`src/rtl/spbram_arbiter.sv`:
```
// spbram_arbiter
//
// Shares one single-port block RAM (registered read, one write enable) between
// two requesters: port A (instruction fetch) and port B (load/store). Only one
// access is in flight at a time. When both ports ask at once, the port that was
// not granted last wins, so sustained contention alternates A,B,A,B.
//
// Timeline of one access granted in cycle N:
//   N    : gnt pulse to the winner (requester fields still held stable)
//   N+1  : bram_addr/bram_we/bram_din carry the access; RAM acts at end of N+1
//   N+2  : write -> done pulse; read -> bram_dout valid and captured at end of N+2
//   N+3  : read  -> done pulse with rdata updated
// A new grant may be issued in the same cycle as the previous done.
//
// Ports
//   clk, rst_n                 clock, asynchronous active-low reset
//   a_req/a_we/a_addr/a_wdata  port A request, held until a_gnt
//   a_gnt, a_done              port A accept / completion pulses
//   a_rdata                    port A read data, updated on a read completion
//   b_*                        same for port B
//   bram_we/addr/din           RAM control, registered
//   bram_dout                  RAM read data, valid one cycle after the address
module spbram_arbiter #(
  parameter int ADDRESS_BITWIDTH = 16,
  parameter int DATA_BITWIDTH    = 32
) (
  input  logic                        clk,
  input  logic                        rst_n,

  input  logic                        a_req,
  input  logic                        a_we,
  input  logic [ADDRESS_BITWIDTH-1:0] a_addr,
  input  logic [DATA_BITWIDTH-1:0]    a_wdata,
  output logic                        a_gnt,
  output logic                        a_done,
  output logic [DATA_BITWIDTH-1:0]    a_rdata,

  input  logic                        b_req,
  input  logic                        b_we,
  input  logic [ADDRESS_BITWIDTH-1:0] b_addr,
  input  logic [DATA_BITWIDTH-1:0]    b_wdata,
  output logic                        b_gnt,
  output logic                        b_done,
  output logic [DATA_BITWIDTH-1:0]    b_rdata,

  output logic                        bram_we,
  output logic [ADDRESS_BITWIDTH-1:0] bram_addr,
  output logic [DATA_BITWIDTH-1:0]    bram_din,
  input  logic [DATA_BITWIDTH-1:0]    bram_dout
);

  // GRANT is the cycle in which gnt is high; the requester fields are still
  // stable there, so the RAM control registers are loaded straight from them.
  typedef enum logic [1:0] {
    IDLE,
    GRANT,
    ACCESS,
    RESP
  } state_t;

  typedef enum logic {
    PORT_A,
    PORT_B
  } port_t;

  state_t state;
  port_t  owner;
  port_t  last_grant;

  logic any_req;
  logic pick_b;
  logic can_grant;

  // Round-robin choice: on a tie the port that did not win last time goes.
  // A new grant is allowed from IDLE and on the edge that raises done, which is
  // the end of ACCESS for a write (bram_we is still high there) or end of RESP.
  always_comb begin
    any_req   = a_req | b_req;
    pick_b    = 1'b0;
    can_grant = 1'b0;
    if (a_req && b_req) begin
      pick_b = (last_grant == PORT_A);
    end else begin
      pick_b = b_req;
    end
    case (state)
      IDLE:    can_grant = 1'b1;
      RESP:    can_grant = 1'b1;
      ACCESS:  can_grant = bram_we;
      default: can_grant = 1'b0;
    endcase
  end

  always_ff @(posedge clk or negedge rst_n) begin
    if (!rst_n) begin
      state      <= IDLE;
      owner      <= PORT_A;
      last_grant <= PORT_B;
      a_gnt      <= 1'b0;
      b_gnt      <= 1'b0;
      a_done     <= 1'b0;
      b_done     <= 1'b0;
      a_rdata    <= '0;
      b_rdata    <= '0;
      bram_we    <= 1'b0;
      bram_addr  <= '0;
      bram_din   <= '0;
    end else begin
      a_gnt  <= 1'b0;
      b_gnt  <= 1'b0;
      a_done <= 1'b0;
      b_done <= 1'b0;

      case (state)
        IDLE: begin
          state <= IDLE;
        end

        GRANT: begin
          if (owner == PORT_A) begin
            bram_we   <= a_we;
            bram_addr <= a_addr;
            bram_din  <= a_wdata;
          end else begin
            bram_we   <= b_we;
            bram_addr <= b_addr;
            bram_din  <= b_wdata;
          end
          state <= ACCESS;
        end

        // bram_we still holds the access type here; a write is finished once
        // the RAM edge at the end of this cycle has happened.
        ACCESS: begin
          bram_we <= 1'b0;
          if (bram_we) begin
            if (owner == PORT_A) begin
              a_done <= 1'b1;
            end else begin
              b_done <= 1'b1;
            end
            state <= IDLE;
          end else begin
            state <= RESP;
          end
        end

        RESP: begin
          if (owner == PORT_A) begin
            a_rdata <= bram_dout;
            a_done  <= 1'b1;
          end else begin
            b_rdata <= bram_dout;
            b_done  <= 1'b1;
          end
          state <= IDLE;
        end

        default: begin
          state <= IDLE;
        end
      endcase

      // Overrides the IDLE fall-back above when a request is waiting.
      if (can_grant && any_req) begin
        state <= GRANT;
        if (pick_b) begin
          owner      <= PORT_B;
          last_grant <= PORT_B;
          b_gnt      <= 1'b1;
        end else begin
          owner      <= PORT_A;
          last_grant <= PORT_A;
          a_gnt      <= 1'b1;
        end
      end
    end
  end

  a_gnt_onehot: assert property (@(posedge clk) disable iff (!rst_n) !(a_gnt && b_gnt));
  a_done_onehot: assert property (@(posedge clk) disable iff (!rst_n) !(a_done && b_done));

endmodule
```
`config.mk`:
```
export PLATFORM = asap7
export DESIGN_NAME = spbram_arbiter
export DESIGN_NICKNAME = d
export VERILOG_FILES = /design/src/rtl/spbram_arbiter.sv
export SDC_FILE = /design/constraint.sdc
export NUM_CORES = 1
export LEC_CHECK = 0
export BUFFER_PORTS_ARGS = -buffer_cell BUFx2_ASAP7_75t_R
export CORE_MARGIN = 1.5
export CORE_UTILIZATION = 40
export CORNER = TC
export CTS_CLUSTER_DIAMETER = 40
export DETAILED_ROUTE_END_ITERATION = 10
export PLACE_DENSITY = 0.79
export SLEW_MARGIN = 20
export SYNTH_ARGS = -nofsm -noshare
export SYNTH_HDL_FRONTEND = slang
export SYNTH_SLANG_ARGS = --single-unit
```
`constraint.sdc`:
```
# times in ps, capacitances in fF
create_clock -name clk -period 640 [get_ports clk]
set_clock_uncertainty 15 [all_clocks]
set_input_delay 160 -clock clk [delete_from_list [all_inputs] [get_ports clk]]
set_output_delay 160 -clock clk [all_outputs]
set_load 1 [all_outputs]
```
==> reports/summary.json, run 1 <==
{
  "timing": {
    "worst_slew_pin_slew_ps": 233.8,
    "whs_ps": 41.68,
    "rsz0062_at_grt": "false",
    "setup_slack_ps": 262.5,
    "fin_setup_tns_ps": 0,
    "max_freq_mhz": 2649,
    "finalHoldViolCount": 0,
    "slew-limit-headroom": 0.2695,
    "min_period_over_period": 0.5899,
    "finalMaxSlewViolations": 0,
    "setup_violations": 0,
    "post-route-min-period_ps": 377.5
  },
  "global_route": {
    "grt_overflow": 0,
    "grt_usage": 0.08090,
    "number_of_global_route_vias_before_repair": 6122,
    "grt_start_max_net_pins": 80,
    "grt_first_pass_wirelength_um": 3288
  },
  "synth": {
    "netlist_top_cells_count": "166 x INVx1, 121 x DFFASRHQNx1, 52 x NAND2x1, 51 x AOI21x1, 49 x OA211x2",
    "count_of_distinct_cell_types_in_the_synthesized_netlist": 26,
    "post_synth_main_area_contributors": "DFFASRHQNx1 53%, INVx1 8.4%, AOI21x1 6.9%",
    "post_synth.cell_area_avg_um2": 0.1390,
    "synthDominantCellAreaShare": 0.5312,
    "synth_async_sr_flop_share": 1.000,
    "synth.yosys.warnings": 1,
    "synth.most_common_cell": "INVx1",
    "synth_ff_type": "DFFASRHQNx1",
    "synth.yosys.seq_area_share": 0.5312,
    "synth.ff_latch_count": 121,
    "syn-instance-count": 621,
    "post_synth_instance_area_um2": 86.34,
    "synth_largest_area_cell": "DFFASRHQNx1"
  },
  "routing": {
    "detail_route.iter0.violations": 157,
    "wl_m2_um": 732,
    "drt_drc_violations_left": 0,
    "viasPerCell": 5.923,
    "antenna_left": 0,
    "drt_pass1_iterations": 3,
    "route.vias.total": 6539,
    "m3WireLength_um": 895,
    "routedWlPerCell_um": 1.895,
    "routed_wl_um": 2092,
    "routed-wl-m4_um": 341
  },
  "setup_path": {
    "worst_path_buffer_plus_inverter_count": 4,
    "endpoint_kind": "register",
    "path_class": "register to register",
    "cell_with_the_largest_stage_delay_on_the_worst_path": "DFFASRHQNx1",
    "path_cells": "INVx3 -> BUFx3 -> BUFx12f -> BUFx16f -> NAND2x1 -> OA211x2 -> AOI21x1",
    "max_stage_delay_ps": 79,
    "endpoint_arrival_time_on_the_critical_path_ps": 418,
    "timing.critical_path.from_type": "register",
    "timing.critical_path.required_ps": 681,
    "timing.critical_path.fanout_max": 30,
    "path_delay_family": "buffers and inverters"
  },
  "cts": {
    "clock_tree.root_cell": "BUFx4",
    "postCtsSetupRepairBufs": 0,
    "cts_resized": 0,
    "clk_pin_slew_ps": 15,
    "cts_tree": "built",
    "cts_max_path_buffers": 2,
    "post_cts_hold_buffer_count": 0,
    "clock_sink_count": 121,
    "cts_made_buffers": 17,
    "clkLatencyLatePin_ps": 81,
    "cts.htree.levels": 4
  },
  "pwr": {
    "netSwitchingPower_mw": 0.4706,
    "p_sw_frac": 0.3626,
    "vdd.ir_drop.worst_v": 0.003480,
    "portion_of_total_power_attributed_to_sequential_cells": 0.352,
    "power_report.internal_total_mw": 0.8272,
    "report.power.total_mw": 1.298,
    "power_frac_clock": 0.193,
    "share_comb_of_total_power": 0.455,
    "leakagePower_nw": 78.72,
    "power_density_nw_per_um2": 11160
  },
  "die": {
    "boundary_pin_count": 251,
    "row_count": 53,
    "initial_utilization": 0.4123,
    "core_area_um2": 209.4,
    "die_h_um": 17.69,
    "die-area_um2": 313.0,
    "fp.dieW_um": 17.69
  },
  "job": {
    "max-cap-violations": 0
  },
  "place": {
    "dp.final_hpwl_um": 1589,
    "post-place-ws_ps": 275.7,
    "number_of_port_buffers": 250,
    "globalplace.congestion": 0.5403
  },
  "final_layout": {
    "antennaDiodeCount": 0,
    "drive_above_1_share": 0.4088,
    "area_growth_syn_to_layout_pct": 34.72,
    "final_util": 0.5555,
    "layout.nets": 1119
  },
  "run_status": {
    "outcome": "finished clean"
  },
  "worst_hold_path": {
    "min_path_type": "register to register"
  }
}
==> state kept, by name, indices dropped and copies added, names as in the netlist <==
signal,cells
last_grant,1
bram_addr,16
owner,1
b_rdata,32
bram_din,32
a_rdata,32
bram_we,1
a_done,1
state,2
b_gnt,1
b_done,1
a_gnt,1
==> final timing paths <==
path | to | start | slack, ps | cells after the start
worst max-delay path | bram_addr[0] | owner | 262 | 7
worst min-delay path | bram_addr[13] | bram_addr[13] | 42 | 1
worst max register to register | bram_addr[0] | owner | 262 | 7
worst min register to register | bram_addr[13] | bram_addr[13] | 42 | 1
max in group asynchronous | bram_din[11] | rst_n | 391 | 2
min in group asynchronous | a_rdata[10] | rst_n | 74 | 1
==> cell usage in the layout, fill, tap and decap left out, types with 4 or more instances in the layout <==
cell type	netlist	routed
AO21x2	28	28
DFFASRHQNx1	121	121
NAND2x1	52	52
BUFx3	8	7
OA211x2	49	49
AND2x2	31	31
NOR2x1	34	34
BUFx10	0	20
INVx1	166	166
BUFx2	17	249
AOI21x1	51	51
INVx3	2	4
AND3x1	4	4
AO21x1	37	37
TIEHIx1	1	121
==> layer usage <==
metal	global-route usage	vias up	part of all wire
M7	0	-	0
M6	0	0	0
M5	0.03411	2	0.058
M4	0.05740	140	0.16
M3	0.1399	507	0.43
M2	0.1720	3385	0.35
M1	-	2505	-
==> power groups by stage <==
stage | logic, mW | clock network [mW] | registers (mW)
global placement | 0.581 | 0 | 0.461
detailed placement | 0.588 | 0 | 0.462
global route | 0.629 | 0.261 | 0.464
finish | 0.591 | 0.250 | 0.457
floorplan | 0.440 | 0 | 0.453
CTS | 0.589 | 0.253 | 0.458
==> logic make-up (layout without fill, tap and decap cells) <==
group           Yosys count  in the layout  share of synthesized area
simple gates            129            129                     0.1327
buf+inv                 202            459                     0.1261
compound gates          168            168                     0.2094
other cells               1            121                  0.0005066
flops                   121            121                     0.5312
==> cell type report <==
cell class / instances / area [µm²]
fill: 1111 / 93.09
sequential: 121 / 45.87
multi-input combinational: 297 / 29.54
timing repair buffer: 258 / 19.35
inverter: 169 / 7.465
tie: 121 / 5.293
clock buffer: 22 / 4.359
tap: 106 / 3.091
clock inverter: 10 / 1.356
==> stage by stage <==
stage | instances | area, µm²
global route | 1104 | 116.3
finish | 1104 | 116.3
detailed placement | 1070 | 110.0
floorplan | 741 | 91.59
global placement | 1070 | 110.0
CTS | 1102 | 115.7
Power figures use the tool's default switching activity.
==> run 2: changes to the inputs <==
==> constraint.sdc (replaced) <==
# times in ps, capacitances in fF
create_clock -name clk -period 370 [get_ports clk]
set_clock_uncertainty 15 [all_clocks]
set_input_delay 92.5 -clock clk [delete_from_list [all_inputs] [get_ports clk]]
set_output_delay 92.5 -clock clk [all_outputs]
set_load 1 [all_outputs]
==> reports/summary.json, run 2 (synthesis results as in run 1) <==
{
  "timing": {
    "fin_setup_tns": {"value": 0, "unit": "ps", "change": "unchanged"},
    "min_period_over_period": 0.8049,
    "slew-limit-headroom": {"value": 0.5181, "change": "+0.2486"},
    "whs": {"value": 10.73, "unit": "ps", "change": "-30.95 ps"},
    "setup_violations": {"value": 0, "change": "unchanged"},
    "finalMaxSlewViolations": {"value": 0, "change": "unchanged"},
    "post-route-min-period_ps": 297.8,
    "rsz0062_at_grt": "false",
    "setup_slack": {"value": 72.18, "unit": "ps", "change": "-190.3 ps"},
    "worst_slew_pin_slew": {"value": 154.2, "unit": "ps", "change": "-79.54 ps"},
    "finalHoldViolCount": {"value": 0, "change": "unchanged"},
    "max_freq_mhz": 3358
  },
  "die": {
    "die-area": {"value": 313.0, "unit": "µm²", "change": "unchanged"},
    "fp.dieW": {"value": 17.69, "unit": "µm", "change": "unchanged"},
    "row_count": {"value": 53, "change": "unchanged"},
    "initial_utilization": {"value": 0.4123, "change": "unchanged"},
    "core_area": {"value": 209.4, "unit": "µm²", "change": "unchanged"},
    "boundary_pin_count": {"value": 251, "change": "unchanged"},
    "die_h": {"value": 17.69, "unit": "µm", "change": "unchanged"}
  },
  "cts": {
    "postCtsSetupRepairBufs": {"value": 0, "change": "unchanged"},
    "cts.htree.levels": {"value": 4, "change": "unchanged"},
    "clk_pin_slew": {"value": 15, "unit": "ps", "change": "about the same"},
    "cts_made_buffers": {"value": 17, "change": "unchanged"},
    "cts_resized": {"value": 0, "change": "unchanged"},
    "clock_tree.root_cell": "BUFx4",
    "clkLatencyLatePin": {"value": 81, "unit": "ps", "change": "about the same"},
    "post_cts_hold_buffer_count": {"value": 0, "change": "unchanged"},
    "cts_max_path_buffers": {"value": 2, "change": "unchanged"},
    "cts_tree": "built",
    "clock_sink_count": {"value": 121, "change": "unchanged"}
  },
  "setup_path": {
    "timing.reg2reg.worst_path_depth": {"value": 5, "change": "-2"},
    "timing.critical_path.from_type": "register",
    "path_class": "register to output pin",
    "endpoint_arrival_time_on_the_critical_path": {"value": 190, "unit": "ps", "change": "-228 ps"},
    "endpoint_kind": "output pin",
    "timing.critical_path.required": {"value": 263, "unit": "ps", "change": "-418 ps"},
    "timing.critical_path.fanout_max": {"value": 3, "change": "-90%"}
  },
  "global_route": {
    "number_of_global_route_vias_before_repair": {"value": 6215, "change": "+1.5%"},
    "grt_usage": {"value": 0.08041, "change": "-0.0004954"},
    "grt_first_pass_wirelength": {"value": 3258, "unit": "µm", "change": "-0.91%"},
    "grt_start_max_net_pins": {"value": 65, "change": "-19%"},
    "grt_overflow": {"value": 0, "change": "unchanged"}
  },
  "final_layout": {
    "layout.nets": {"value": 1124, "change": "+0.45%"},
    "final.fill_count": {"value": 1152, "change": "+3.7%"},
    "area_growth_syn_to_layout_pct": 34.57,
    "final_common_cell": "BUFx2",
    "antennaDiodeCount": {"value": 0, "change": "unchanged"},
    "drive_above_1_share": {"value": 0.4112, "change": "+0.002360"},
    "filler_free_cell_count_of_the_finished_design": {"value": 1108, "change": "+0.36%"},
    "final_cell_mix": "249 x BUFx2, 166 x INVx1, 121 x DFFASRHQNx1, 121 x TIEHIx1, 52 x NAND2x1",
    "reg.largest.list": "a_rdata (32), b_rdata (32), bram_din (32)",
    "seq_area": {"value": 45.87, "unit": "µm²", "change": "unchanged"},
    "multi_input_area": {"value": 29.54, "unit": "µm²", "change": "unchanged"},
    "final_util": {"value": 0.5548, "change": "-0.0006270"}
  },
  "place": {
    "globalplace.congestion": {"value": 0.5512, "change": "+2.0%"},
    "post-place-ws": {"value": 96.71, "unit": "ps", "change": "-179.0 ps"},
    "number_of_port_buffers": {"value": 250, "change": "unchanged"},
    "dp.cells": {"value": 1077, "change": "+0.65%"},
    "dp.final_hpwl": {"value": 1661, "unit": "µm", "change": "+4.5%"}
  },
  "routing": {
    "detail_route.iter0.violations": {"value": 181, "change": "+15%"},
    "route.vias.total": {"value": 6581, "change": "+0.64%"},
    "drt_pass1_iterations": {"value": 4, "change": "+1"},
    "antenna_left": {"value": 0, "change": "unchanged"},
    "routedWlPerCell": {"value": 1.885, "unit": "µm", "change": "-0.50%"},
    "routed_wl": {"value": 2089, "unit": "µm", "change": "-0.14%"},
    "viasPerCell": {"value": 5.940, "change": "+0.28%"},
    "drt_drc_violations_left": {"value": 0, "change": "unchanged"}
  },
  "worst_hold_path": {
    "min_path_type": "input port to async pin"
  },
  "job": {
    "max-cap-violations": {"value": 0, "change": "unchanged"}
  },
  "pwr": {
    "leakagePower": {"value": 78.51, "unit": "nW", "change": "-0.27%"},
    "power_density": {"value": 19020, "unit": "nW/µm²", "change": "+70%"},
    "vdd.ir_drop.worst": {"value": 0.004857, "unit": "V", "change": "+40%"}
  },
  "run_status": {
    "outcome": "finished clean"
  }
}
==> run 2: worst paths after layout <==
path                       slack [ps]          from           end
max in group asynchronous         220         rst_n   a_rdata[21]
max                                72       bram_we       bram_we
min reg2reg                        42  bram_addr[1]  bram_addr[1]
min                                11         rst_n    a_rdata[6]
min in group clk                   12         a_req         b_gnt
max reg2reg                        85      state[1]   b_rdata[23]
==> run 2: power by group <==
part	switching, mW	internal [mW]
Combinational	0.514	0.503
Sequential	0.128	0.666
Clock	0.175	0.225
Total	0.816	1.39
==> run 2: area by class of cell <==
class | instances | share of cell area
Clock inverter | 12 | 0.01305
Clock buffer | 19 | 0.03225
Timing Repair Buffer | 263 | 0.1693
Tie cell | 121 | 0.04555
Inverter | 169 | 0.06425
Sequential cell | 121 | 0.3948
Tap cell | 106 | 0.02660
Multi-Input combinational cell | 297 | 0.2542
==> run 2: stage by stage <==
stage,instance area (µm²),power (mW)
floorplan,91.59,1.545
global placement,110.9,1.814
detailed placement,110.9,1.830
CTS,116.2,2.229
global route,116.2,2.302
finish,116.2,2.210
==> run 2: worst max-delay path, cell delays in order, from the launching register on <==
cell and delay [ps]:
DFFASRHQNx1 72, INVx1 15, BUFx2 22
==> run 2: per-layer routing <==
layer	vias to the layer above	GRT usage	routed length (µm)
M1	2514	-	-
M2	3452	0.1721	745
M3	475	0.1381	876
M4	138	0.05433	332
M5	2	0.03651	134
M6	0	0	0
M7	-	0	0
